### config.mk
export PLATFORM = asap7
export DESIGN_NAME = uncached_dbridge
export DESIGN_NICKNAME = d
export VERILOG_FILES = /design/src/rtl/uncached_dbridge.sv
export SDC_FILE = /design/constraint.sdc
export NUM_CORES = 1
export LEC_CHECK = 0
export BUFFER_PORTS_ARGS = -buffer_cell BUFx2_ASAP7_75t_R
export CAP_MARGIN = 20
export CORE_MARGIN = 1.5
export CORE_UTILIZATION = 50
export CORNER = BC
export CTS_CLUSTER_DIAMETER = 10
export DETAILED_ROUTE_END_ITERATION = 16
export GPL_ROUTABILITY_DRIVEN = 0
export GPL_TIMING_DRIVEN = 0
export PLACE_DENSITY = 0.94
export SYNTH_ARGS = -nofsm -noshare
export SYNTH_HDL_FRONTEND = slang
export SYNTH_SLANG_ARGS = --single-unit
### constraint.sdc
# times in ps, capacitances in fF
create_clock -name clk -period 537 [get_ports clk]
set_clock_uncertainty 20 [all_clocks]
set_input_delay 80.55 -clock clk [delete_from_list [all_inputs] [get_ports clk]]
set_output_delay 80.55 -clock clk [all_outputs]
set_load 10 [all_outputs]
### src/rtl/uncached_dbridge.sv
// Uncached data-side bridge: turns one uncached MMU data access at a time into a
// single-beat AXI-lite-style read or write, stalling the CPU until it completes.
module uncached_dbridge #(
  parameter logic [3:0] ID_VAL       = 4'd2,
  parameter bit         SKIP_NULL_WR = 1'b1
) (
  input  logic        clk,
  input  logic        resetn,
  // MMU / CPU side
  input  logic [31:0] d_addr,
  input  logic        cached_DCache,
  input  logic [1:0]  d_en,
  input  logic [2:0]  d_size,
  input  logic [3:0]  w_b_s,
  input  logic [31:0] d_wdata,
  output logic [31:0] d_rdata,
  output logic        d_stall,
  output logic        d_err,
  // read address channel
  output logic [3:0]  arid,
  output logic [31:0] araddr,
  output logic [2:0]  arsize,
  output logic        arvalid,
  input  logic        arready,
  // read data channel
  input  logic [31:0] rdata,
  input  logic [1:0]  rresp,
  input  logic        rvalid,
  output logic        rready,
  // write address channel
  output logic [3:0]  awid,
  output logic [31:0] awaddr,
  output logic [2:0]  awsize,
  output logic        awvalid,
  input  logic        awready,
  // write data channel
  output logic [31:0] wdata,
  output logic [3:0]  wstrb,
  output logic        wvalid,
  input  logic        wready,
  // write response channel
  input  logic [1:0]  bresp,
  input  logic        bvalid,
  output logic        bready
);

  typedef enum logic [2:0] {StIdle, StRdA, StRdD, StWrAw, StWrB, StDone} state_e;

  state_e      state_q;
  logic [31:0] addr_q;
  logic [2:0]  size_q;
  logic [3:0]  strb_q;
  logic [31:0] wdata_q;
  logic [31:0] rdata_q;
  logic        err_q;
  logic        arvalid_q, rready_q, awvalid_q, wvalid_q, bready_q;
  logic        req_valid;

  assign req_valid = !cached_DCache && (d_en == 2'b01 || d_en == 2'b10);

  // Request/bus sequencing with all bus-side outputs held in registers.
  always_ff @(posedge clk) begin
    if (!resetn) begin
      state_q   <= StIdle;
      addr_q    <= '0;
      size_q    <= '0;
      strb_q    <= '0;
      wdata_q   <= '0;
      rdata_q   <= '0;
      err_q     <= 1'b0;
      arvalid_q <= 1'b0;
      rready_q  <= 1'b0;
      awvalid_q <= 1'b0;
      wvalid_q  <= 1'b0;
      bready_q  <= 1'b0;
    end else begin
      case (state_q)
        StIdle: begin
          if (req_valid) begin
            addr_q  <= d_addr;
            size_q  <= d_size;
            strb_q  <= w_b_s;
            wdata_q <= d_wdata;
            if (d_en == 2'b01) begin
              arvalid_q <= 1'b1;
              state_q   <= StRdA;
            end else if (SKIP_NULL_WR && w_b_s == 4'b0000) begin
              // Nothing to write: complete without touching the bus.
              state_q <= StDone;
            end else begin
              awvalid_q <= 1'b1;
              wvalid_q  <= 1'b1;
              state_q   <= StWrAw;
            end
          end
        end
        StRdA: begin
          if (arready) begin
            arvalid_q <= 1'b0;
            rready_q  <= 1'b1;
            state_q   <= StRdD;
          end
        end
        StRdD: begin
          if (rvalid) begin
            rready_q <= 1'b0;
            rdata_q  <= rdata;
            err_q    <= |rresp;
            state_q  <= StDone;
          end
        end
        StWrAw: begin
          // AW and W complete independently; leave once both have handshaken.
          if (awready) awvalid_q <= 1'b0;
          if (wready) wvalid_q <= 1'b0;
          if ((!awvalid_q || awready) && (!wvalid_q || wready)) begin
            bready_q <= 1'b1;
            state_q  <= StWrB;
          end
        end
        StWrB: begin
          if (bvalid) begin
            bready_q <= 1'b0;
            err_q    <= |bresp;
            state_q  <= StDone;
          end
        end
        StDone: begin
          err_q   <= 1'b0;
          state_q <= StIdle;
        end
        default: state_q <= StIdle;
      endcase
    end
  end

  // Stall is combinational in the accept cycle so the CPU freezes immediately.
  always_comb begin
    d_stall = (state_q == StIdle && req_valid) ||
              (state_q inside {StRdA, StRdD, StWrAw, StWrB});
  end

  assign d_rdata = rdata_q;
  assign d_err   = err_q;
  assign arid    = ID_VAL;
  assign araddr  = addr_q;
  assign arsize  = size_q;
  assign arvalid = arvalid_q;
  assign rready  = rready_q;
  assign awid    = ID_VAL;
  assign awaddr  = addr_q;
  assign awsize  = size_q;
  assign awvalid = awvalid_q;
  assign wdata   = wdata_q;
  assign wstrb   = strb_q;
  assign wvalid  = wvalid_q;
  assign bready  = bready_q;

endmodule

# == Word-level counts from Yosys, hierarchy flattened ==
# Index checks and enable logic that the tools add are counted.
# word_totals
reg_bits,112
input_bits,117
# op_classes
eq_ne,17
mux,28
reduce_logical,29
# op_table
op,count
3-bit two-way mux,7
"2-bit inequality test, second input constant",10
3-bit one-hot mux with 5 select lines,1
5-bit AND reduction,3
1-bit two-way mux,14
1-bit one-hot mux with 2 select lines,5
3-bit AND reduction,3
2-bit nonzero test,4
"3-bit by 2-bit equality test with 1-bit output, second input constant",2
"3-bit equality test, second input constant",2
4-bit logical NOT,1
1-bit logical OR,4
2-bit AND reduction,2
4-bit AND reduction,1
4-bit nonzero test,1
2-bit OR reduction,2
"3-bit by 1-bit equality test with 1-bit output, second input constant",1
1-bit logical AND,3
1-bit logical NOT,3
3-bit logical NOT,1
1-bit one-hot mux with 3 select lines,1
3-bit nonzero test,1
"2-bit by 1-bit equality test with 1-bit output, second input constant",1
"2-bit equality test, second input constant",1

# == Logic depth before layout (Yosys ltp) ==
# Gate-level depths: netlist (run 1).
# depth
ltp_word,5
ltp_mapped,7

# == Least setup slack after synthesis (run 1) ==
# OpenSTA, ideal clock, no wires.
# synth_path
path_kind,input port to output port
startpoint,input d_en[1]
endpoint,output d_stall
t_arrival_ps,135.5
required_time_ps,436.4
path_slack_ps,301.0
path_stages,3
path_buffers,0
path_cell_list,XNOR2x1 -> OAI21x1 -> AND2x2
# synth_between
elab_chain_cells,5
word_cells_on_any_way,6
classes_between,eq/ne (2); reduce/logical (4)
# synth_rtl
element,line,text
from (decl),12,"input logic [1:0] d_en,"
2-bit by 1-bit equality test with 1-bit output / 2-bit equality test (equally long branches),59,assign req_valid = !cached_DCache && (d_en == 2'b01 || d_en == 2'b10);
1-bit logical OR *,59,
1-bit logical AND *,59,
1-bit logical AND *,139,d_stall = (state_q == StIdle && req_valid) ||
1-bit logical OR *,139,
to (decl),17,"output logic d_stall,"
# Mark *: on every way between the ends. The rest lies on a longest branch, timed or not.

# == Worst setup path after layout (run 1) ==
# layout_path
startpoint,register state_q[2]
endpoint,output d_stall
# layout_between
elab_chain_cells,3
word_cells_on_any_way,8
classes_between,eq/ne (4); reduce/logical (4)
# layout_rtl
element,line,text
from (decl),49,state_e state_q;
from (signal assigned),64,state_q <= StIdle;
from (signal assigned),86,state_q <= StRdA;
from (signal assigned),89,state_q <= StDone;
3-bit by 1-bit equality test with 1-bit output (tied with other cells),140,"(state_q inside {StRdA, StRdD, StWrAw, StWrB});"
4-bit nonzero test / 1-bit logical AND (equally long branches),"140, 139",
1-bit logical OR *,139,
# Marks and branches as above.

==> results.md, run 1 <==
* Status: complete, no violations
* Yosys warnings at 1
* Critical path class: register to output port
* Synthesized area at 70.7 µm²
* Syn avg cell area at approximately 0.12 µm²
* Yosys top cell area share at a little under half
* Fillers at around 690
* Crit share post-route at a little under three fifths
* Post-synthesis sequential area ratio at a little under half
* Largest net degree at the start of global routing at 19
* Flop pwr share at between 30% and 40%
* Crit path max-delay family: buffers and inverters
* Library cells used by synthesis at 24
* RSZ-0062 raised after global routing: no
* Synth-to-layout area growth at 33.8%
* Commonest non-fill, non-tap cell in the layout: BUFx2
* Worst Path Max Fanout at 10
* H-Tree Depth at 3
* Count of input and output buffers at 260
* Die span in x at approximately 15 µm
* Worst relative slew slack at 87.6%
* Remaining antenna violation count at 0
* R2R depth at 7
* CTS root buf: BUFx4
* Leakage power at about 60 nW
* Hold-fix buffers, CTS at 0
* Vias in the first global route at 5549
* Worst-path cell chain: BUFx3 > AND3x1 > OAI21x1 > AND2x2 > BUFx2
* Final core utilization at approximately two thirds
* Critical path required time at ~440 ps
* Cell taking the most area after synthesis: DFFHQNx1
* Area contributors post-synth: DFFHQNx1 46%, OA211x2 17%, NAND2x1 14%
* # diodes at 0
* Dpl hpwl at about 1500 µm
* Setup Fix Bufs, Post-CTS at 0
* # clock sinks at 112
* PostCTS Resize Cnt at 0
* TritonCTS Buffers at 9
* DRT Pass-1 Iters at 4
* Max Slew Vio Count at 0
* Share of layout cells above drive strength 1 at between 50% and 60%
* Reg area at roughly 33 µm²
* Core Rows at 43
* Drt initial violations at 150
* Buf+Inv Stages, Crit Path at 2
* IO Count at 270
* Chip height at 14.9 µm
* Clk Latency, worst-skew pair at approximately 50 ps
* Max stage delay cell, worst path: DFFHQNx1
* Max_cap viols at 0
* Tmin final at 303 ps
* Post-Layout Cell Count at around 940
* Pint at just over 0.8 mW
* Crit path largest cell delay at between 40 and 50 ps
* Worst R2R Setup Slack at around 320 ps
* Area of the multi-input gates at 26.3 µm²
* Final hold vios at 0
* Die Area at about 220 µm²
* Fin area at 94.6 µm²
* Vias post-DR at between 5000 and 6000
* Hold WC Path Type: register to register
* Core area at ~140 µm²
* Peak supply drop at 5270 µV
* CP Depth at 5
* Placement Cell Area at between 90 and 100 µm²
* Drt total wl at between 1500 and 2000 µm
* Final #Nets at between 900 and 1000
* Clock power frac at between 10% and 20%
* Combinational power share at approximately 53%
* GR Util All Layers at ~9.8%
* Worst-Margin Slew at approximately 40 ps
* Worst setup path startpoint: state_q[2]
* Startpoint Class: register
* Setup_tns at 0 ps
* FF-to-FF End: araddr[30]
* Clk slew on worst S/H paths at ~24 ps
* Max Root-Sink Buffers at 2
* TritonCTS clock tree: built
* Critical Path Sink: d_stall
* FF-to-FF Start: state_q[1]
* Final setup viols at 0
* Switching share of power at between 40% and 50%
* Pwr Density at between 15000 and 20000 nW/µm²
* Starting Density at between 50% and 60%
* DR WL/cell at about 2.0 µm
* First-pass GRT wire length at 2840 µm
* Setup crit end kind: output port
* WP data arrival at roughly 200 ps
* GRT overflow at 0
* Vias per cell at between 6 and 7
* Most frequent cells in the layout: 319 x BUFx2, 118 x INVx1, 112 x DFFHQNx1, 110 x NAND2x1, 106 x OA211x2
* Sw Pwr at between 0.6 and 0.7 mW
* Residual DRC at 0
* Gate Count Post-Synth at roughly 570
* Fmax at 3300 MHz
* Placed cell count at roughly 900
* Yosys reg bits at 112
-- Yosys cell counts --
cell type  instances
INVx1            118
DFFHQNx1         112
NAND2x1          110
OA211x2          106
BUFx2             59
BUFx3             19
AND3x1             7
AO21x1             6
OR4x1              6
OR3x1              5
OAI21x1            4
AND2x2             3
AND5x1             2
AO221x1            2
OA21x2             2
OA22x2             2
AO32x1             1
AOI21x1            1
BUFx12f            1
BUFx4f             1
BUFx6f             1
TIEHIx1            1
TIELOx1            1
XNOR2x1            1
-- per-stage QoR --
stage / hold slack [ps] / total power [mW] / setup slack [ps]
3_3_place_gp: 24.9 / 1.28 / 265
6_report: 25.8 / 1.48 / 234
5_1_grt: 24.4 / 1.52 / 227
2_1_floorplan: 23.5 / 1.13 / 301
3_5_place_dp: 24.8 / 1.29 / 264
4_1_cts: 26.0 / 1.48 / 234
-- how the worst min path moves through the flow --
stage,startpoint,cells past startpoint,to,slack [ps]
CTS,d_err,2,d_err,26
finish,d_err,2,d_err,26
detailed placement,d_err,2,d_err,25
global placement,d_err,2,d_err,25
global route,rdata[22],2,d_rdata[22],24
floorplan,d_err,2,d_err,24
-- power by group through the flow --
stage,clock (mW),sequential [mW],combinational [mW]
floorplan,0,0.503,0.627
global placement,0,0.506,0.778
detailed placement,0,0.507,0.783
CTS,0.205,0.494,0.785
global route,0.212,0.499,0.806
finish,0.204,0.494,0.781
-- cell type report --
type	instances	area share (%)
inverter	118	5.45
tap	86	2.65
clock inverter	5	0.416
tie	8	0.370
sequential	112	34.5
timing repair buffer	260	20.0
buffer	81	6.86
multi-input combinational	258	27.8
clock buffer	11	1.89
-- cell families after synthesis --
group	after synthesis	synth area share, %
buffers and inverters	199	16.5
AND/OR/NAND/NOR	133	16.7
AO/OA/AOI/OAI	124	20.3
flip-flops	112	46.2
other	2	0.124
XOR/XNOR	1	0.247
-- sequential cells by signal (all words and copies together) (netlist names) --
| signal | count |
|---|---|
| araddr | 32 |
| arsize | 3 |
| arvalid | 1 |
| awvalid | 1 |
| bready | 1 |
| d_err | 1 |
| d_rdata | 32 |
| rready | 1 |
| state_q | 3 |
| wdata | 32 |
| wstrb | 4 |
| wvalid | 1 |
-- per-layer routing --
layer	routed length [µm]	vias up	part of all wire (%)	track usage, %
M1	-	2327	-	-
M2	635	2883	34	19.8
M3	785	482	42	17.7
M4	304	135	16	6.60
M5	129	0	7.0	4.71
M6	0	0	0	0
M7	0	-	0	0
-- worst min-delay path, stage by stage, from the launching register on --
cell	delay [ps]
DFFHQNx1	42
NAND2x1	7
AND3x1	11
(Power assumes the default switching activity.)
==> inputs of run 2 (changes only) <==
--- a/config.mk
+++ b/config.mk
@@ -5,16 +5,17 @@
 export SDC_FILE = /design/constraint.sdc
 export NUM_CORES = 1
 export LEC_CHECK = 0
+export ABC_AREA = 1
 export BUFFER_PORTS_ARGS = -buffer_cell BUFx2_ASAP7_75t_R
 export CAP_MARGIN = 20
 export CORE_MARGIN = 1.5
-export CORE_UTILIZATION = 50
+export CORE_UTILIZATION = 49
 export CORNER = BC
 export CTS_CLUSTER_DIAMETER = 10
 export DETAILED_ROUTE_END_ITERATION = 16
 export GPL_ROUTABILITY_DRIVEN = 0
 export GPL_TIMING_DRIVEN = 0
-export PLACE_DENSITY = 0.94
+export PLACE_DENSITY = 0.92
 export SYNTH_ARGS = -nofsm -noshare
 export SYNTH_HDL_FRONTEND = slang
 export SYNTH_SLANG_ARGS = --single-unit
==> constraint.sdc (replaced) <==
# times in ps, capacitances in fF
create_clock -name clk -period 280 [get_ports clk]
set_clock_uncertainty 20 [all_clocks]
set_input_delay 42 -clock clk [delete_from_list [all_inputs] [get_ports clk]]
set_output_delay 42 -clock clk [all_outputs]
set_load 10 [all_outputs]
==> results.md, run 2 <==
* Status: complete, no violations
* Yosys reg bits at 112
* Core area at between 100 and 150 µm²
* Combinational power share at a little over half
* RSZ-0062 raised after global routing: no
* Setup Fix Bufs, Post-CTS at 0
* Chip height at 15.3 µm
* IO Count at 270
* First-pass GRT wire length at ~3300 µm
* GRT overflow at 0
* TritonCTS clock tree: built
* Yosys top cell area share at between 40% and 50%
* TritonCTS Buffers at 9
* Final hold slack at about 3.3 ps
* Startpoint Class: register
* Core Rows at 45
* Max Root-Sink Buffers at 2
* Vias in the first global route at 6840
* Peak supply drop at a little under 7000 µV
* Setup crit end kind: output port
* Final setup viols at 0
* Switching share of power at about half
* # diodes at 0
* Die Area at 234 µm²
* Dpl hpwl at around 1500 µm
* Yosys warnings at 1
* Flop pwr share at between 30% and 40%
* Worst Hold Launch: bvalid
* Residual DRC at 0
* Main combinational cell family by area after synthesis: compound AO/OA/AOI/OAI gates
* Final hold vios at 0
* Clk slew on worst S/H paths at ~23 ps
* Drt initial violations at 138
* Clk Latency, worst-skew pair at between 40 and 50 ps
* Sw Pwr at approximately 1.3 mW
* Worst relative slew slack at between 70% and 80%
* Simple-gate portion of the synthesized area at under 10%
* Vias per cell at between 6 and 7
* M3 wire length at 1150 µm
* Most frequent cells after synthesis: 119 x INVx1, 112 x DFFHQNx1, 79 x AOI21x1
* Fmax at approximately 3800 MHz
* # clock sinks at approximately 110
* M2 wire length at approximately 710 µm
* Ys async rst share at 0%
* Setup ws final at between 10 and 15 ps
* R2R depth at 8
* Clock power frac at between 10% and 20%
* H-Tree Depth at 3
* Starting Density at between 40 and 50%
* Tmin final at between 200 and 300 ps
* Die span in x at 15.3 µm
* Gate Count Post-Synth at approximately 580
* Pint at 1.45 mW
* Synthesized area at around 74 µm²
* Vias post-DR at between 7000 and 8000
* Leakage power at 65.0 nW
* Worst R2R Setup Slack at ~64 ps
* FF-to-FF End: araddr[25]
* Setup_tns at 0 ps
* Setup WS pre-CTS at between 60 and 70 ps
* Crit share post-route at between 90% and 100%
* Fillers at 587
* Largest net degree at the start of global routing at 18
* Share of layout cells above drive strength 1 at 56.8%
* DRT Pass-1 Iters at 4
* XOR/XNOR Fraction of Synth Area at less than 1%
* M4 wire length at 250 µm
* Most numerous cell in the Yosys netlist: INVx1
* Final #Nets at ~1200
* Max_cap viols at 0
* Critical path class: register to output port
* Hold depth at 4
* Worst hold endpoint: bready
* Cell taking the most area after synthesis: DFFHQNx1
* Max Slew Vio Count at 0
* Drt total wl at roughly 2300 µm
* Total power at around 2.8 mW
* Synth-to-layout area growth at 52.8%
* Hold WC Path Type: primary input to register
* Library cells used by synthesis at 26
* DR WL/cell at 1.95 µm
* GR Util All Layers at 11.2%
* Worst-Margin Slew at approximately 71 ps
* Area contributors post-synth: DFFHQNx1 44%, AOI21x1 12%, OAI21x1 12%
* Synth Flop Type: DFFHQNx1
* Commonest non-fill, non-tap cell in the layout: BUFx2
* Worst Path Max Fanout at 7
* Pwr Density at around 25000 nW/µm²
* CTS root buf: BUFx4
* Post-synthesis adder-cell area fraction at 0%
* Syn avg cell area at between 0.1 and 0.15 µm²
* Critical path required time at ~220 ps
* Count of input and output buffers at between 200 and 300
* Most frequent cells in the layout: 538 x BUFx2, 119 x INVx1, 112 x DFFHQNx1, 79 x AOI21x1, 75 x OAI21x1
* Compound-Gate Fraction of Synth Area at 31.1%
* Fin area at around 110 µm²
* WP data arrival at a little over 200 ps
* Remaining antenna violation count at 0
* Post-synthesis sequential area ratio at between 40 and 50%
* Worst setup path startpoint: state_q[2]
* Placement Cell Area at 96.0 µm²
* FF-to-FF Start: state_q[2]
==> run 2: cell types whose count changed after synthesis, sizes merged, moves of 3 or more <==
cell / delta
OR4: -3
OAI21: +71
AOI211: +3
AOI21: +78
NAND2: -59
AND3: -5
OA211: -74
AO21: -3
NOR2: +9
OR3: -5
==> run 2: how the worst max path moves through the flow <==
stage / end / slack, ps
final: d_stall / 14
after global routing: d_stall / 7
after CTS: d_stall / 14
after detailed placement: araddr[24] / 65
after global placement: araddr[30] / 65
after floorplan: araddr[22] / 86
==> run 2: critical path: stages, from the launching register on <==
cell and delay [ps]:
DFFHQNx1 39, BUFx4f 20, NAND2x2 18, NOR2x2 17, OAI21x1 12, OA21x2 18, BUFx2 25
==> run 2: kinds of logic after synthesis <==
group / after synthesis
XOR/XNOR: 1
buffers and inverters: 200
other: 2
flip-flops: 112
AO/OA/AOI/OAI: 197
AND/OR/NAND/NOR: 70
==> run 2: through the flow <==
| step | std cells | util (%) |
|---|---|---|
| 2_1_floorplan | 588 | - |
| 3_3_place_gp | 938 | 64.4 |
| 3_5_place_dp | 938 | 64.4 |
| 4_1_cts | 1143 | 74.9 |
| 5_1_grt | 1166 | 76.0 |
| 6_report | 1166 | 76.0 |
==> run 2: layer usage <==
metal,part of all wire (%),track usage [%],vias up
M5,7.3,4.56,0
M4,11,4.72,175
M6,0,0,0
M1,-,-,2762
M3,51,24.4,533
M2,31,20.7,3558
M7,0,0,-
==> run 2: repair_timing <==
| item | CTS | global route |
|---|---|---|
| gates resized for setup | 0 | 0 |
| hold buffers | 190 | 23 |
| endpoints found under the hold margin | 109 | 23 |
==> run 2: cell type report <==
cell class	instances	area (µm²)	share of cell area, %
sequential	112	32.7	28.8
buffer	80	6.39	5.64
multi-input combinational	268	29.7	26.2
tap	90	2.62	2.32
tie	8	0.350	0.309
clock inverter	4	0.321	0.283
inverter	120	5.28	4.66
clock buffer	11	1.43	1.26
timing repair buffer	473	34.5	30.4
==> run 2: power groups by stage <==
stage	registers, mW	logic [mW]	clock network [mW]
after detailed placement	0.951	1.45	0
after floorplan	0.942	1.16	0
after global placement	0.949	1.44	0
final	0.927	1.53	0.341
after CTS	0.925	1.51	0.343
after global routing	0.934	1.57	0.358
==> inputs of run 3 (changes only) <==
--- a/config.mk
+++ b/config.mk
@@ -6,12 +6,14 @@
 export NUM_CORES = 1
 export LEC_CHECK = 0
 export ABC_AREA = 1
+export ABC_CLOCK_PERIOD_IN_PS = 300
 export BUFFER_PORTS_ARGS = -buffer_cell BUFx2_ASAP7_75t_R
 export CAP_MARGIN = 20
 export CORE_MARGIN = 1.5
 export CORE_UTILIZATION = 49
 export CORNER = BC
 export CTS_CLUSTER_DIAMETER = 10
+export CTS_CLUSTER_SIZE = 16
 export DETAILED_ROUTE_END_ITERATION = 16
 export GPL_ROUTABILITY_DRIVEN = 0
 export GPL_TIMING_DRIVEN = 0
==> constraint.sdc (replaced) <==
# times in ps, capacitances in fF
create_clock -name clk -period 300 [get_ports clk]
set_clock_uncertainty 20 [all_clocks]
set_input_delay 45 -clock clk [delete_from_list [all_inputs] [get_ports clk]]
set_output_delay 45 -clock clk [all_outputs]
set_load 10 [all_outputs]
==> results.md, run 3 (synthesis results as in run 2) <==
* Core area at around 150 µm²
* Critical path required time at between 200 and 250 ps
* Drt total wl at about 2200 µm
* Crit path largest cell delay at about 39 ps
* Hold WC Path Type: primary input to register
* Startpoint Class: register
* Worst-Margin Slew at 72.3 ps
* Worst-path cell chain: BUFx4f > NAND2x2 > NOR2x2 > OAI21x1 > OA21x2 > BUFx2
* R2R depth at 8
* Crit share post-route at 89.8%
* Max Root-Sink Buffers at 2
* Synth-to-layout area growth at 49.5%
* Starting Density at 49.8%
* TritonCTS Buffers at 9
* Leakage power at about 64 nW
* DRT Pass-1 Iters at 4
* Count of input and output buffers at between 200 and 300
* Final #Nets at 1156
* RSZ-0062 raised after global routing: no
* Critical path class: register to output port
* Residual DRC at 0
* Vias per cell at around 6
* Worst R2R Setup Slack at 85 ps
* Max Slew Vio Count at 0
* # diodes at 0
* DR WL/cell at 1.92 µm
* Vias in the first global route at 6791
* CTS root buf: BUFx4
* Setup crit end kind: output port
* FF-to-FF End: araddr[25]
* Vias post-DR at 6812
* First-pass GRT wire length at roughly 3300 µm
* Peak supply drop at between 6000 and 7000 µV
* M3 wire length at approximately 1100 µm
* Fmax at around 3700 MHz
* H-Tree Depth at 3
* Tmin final at 269 ps
* Max_cap viols at 0
* Remaining antenna violation count at 0
* Worst setup path startpoint: state_q[2]
* GRT overflow at 0
* Final setup viols at 0
* M4 wire length at roughly 250 µm
* Area of the multi-input gates at approximately 30 µm²
* M2 wire length at a little under 700 µm
* Commonest non-fill, non-tap cell in the layout: BUFx2
* Final core utilization at between 70 and 80%
* Drt initial violations at ~170
* Final hold vios at 0
* IO Count at 270
* Pwr Density at 23400 nW/µm²
* Core Rows at between 40 and 50
* Worst relative slew slack at ~77%
* Chip height at between 15 and 20 µm
* Largest net degree at the start of global routing at 18
* Clk Latency, worst-skew pair at around 50 ps
* TritonCTS clock tree: built
* WP data arrival at slightly above 200 ps
* GR Util All Layers at between 10% and 20%
* Fillers at slightly above 600
* Dpl hpwl at 1500 µm
* Most frequent cells in the layout: 505 x BUFx2, 119 x INVx1, 112 x DFFHQNx1, 79 x AOI21x1, 75 x OAI21x1
* Status: complete, no violations
* CP Depth at 6
* Critical Path Sink: d_stall
* Die Area at between 200 and 250 µm²
* Share of layout cells above drive strength 1 at a little under three fifths
* FF-to-FF Start: state_q[2]
* Max stage delay cell, worst path: DFFHQNx1
* Setup_tns at 0 ps
* # clock sinks at roughly 110
* Reg area at 32.7 µm²
* Worst Path Max Fanout at 7
* Clk slew on worst S/H paths at 22 ps
* Setup Fix Bufs, Post-CTS at 0
* Buf+Inv Stages, Crit Path at 2
* Crit path max-delay family: buffers and inverters
* Die span in x at approximately 15 µm
==> run 3: power breakdown <==
group	switching (mW)	leakage (nW)	total (mW)	internal, mW
clock network	0.190	1.41	0.319	0.129
logic	0.973	43.9	1.41	0.441
registers	0.0879	18.3	0.865	0.777
total	1.25	63.6	2.60	1.35
==> run 3: what timing repair did <==
action,4_1_cts,5_1_grt
hold endpoints to repair,109,0
resized for setup,0,0
hold buffers,180,0
==> run 3: how the worst min path moves through the flow <==
stage	start	cells past startpoint	to	slack, ps
final	wready	4	wvalid	3
after global routing	wready	4	wvalid	0.8
after CTS	rresp[1]	5	d_err	1
after detailed placement	arsize[1]	1	arsize[1]	16
after global placement	wdata[0]	1	wdata[0]	16
after floorplan	araddr[21]	1	araddr[21]	15
==> run 3: final cells by class <==
class | instances | area share [%]
buffer | 80 | 5.76
clock buffer | 11 | 1.29
clock inverter | 4 | 0.289
inverter | 120 | 4.76
multi-input combinational | 268 | 26.8
sequential | 112 | 29.5
tap | 90 | 2.37
tie | 8 | 0.316
timing repair buffer | 440 | 28.9
==> run 3: metrics by stage <==
stage / cell area, µm² / std cells / total power, mW / setup WS (ps) / hold WS, ps
after floorplan: 74.4 / 588 / 1.96 / 106 / 15.1
after global placement: 96.0 / 938 / 2.23 / 81.6 / 15.8
after detailed placement: 96.0 / 938 / 2.24 / 82.3 / 16.1
after CTS: 111 / 1133 / 2.59 / 31.4 / 0.970
after global routing: 111 / 1133 / 2.66 / 23.2 / 0.807
final: 111 / 1133 / 2.60 / 30.6 / 3.24
==> run 3: layer usage <==
metal  vias up  GRT usage (%)
M2        3404           20.7
M3         527           23.7
M4         183           4.58
M1        2696              -
M7           -              0
M6           0              0
M5           2           4.97
==> run 3: tightest hold or removal path, cell delays in order <==
cell and delay [ps]:
BUFx2 10, BUFx2 13, AO21x1 13, AOI21x1 6
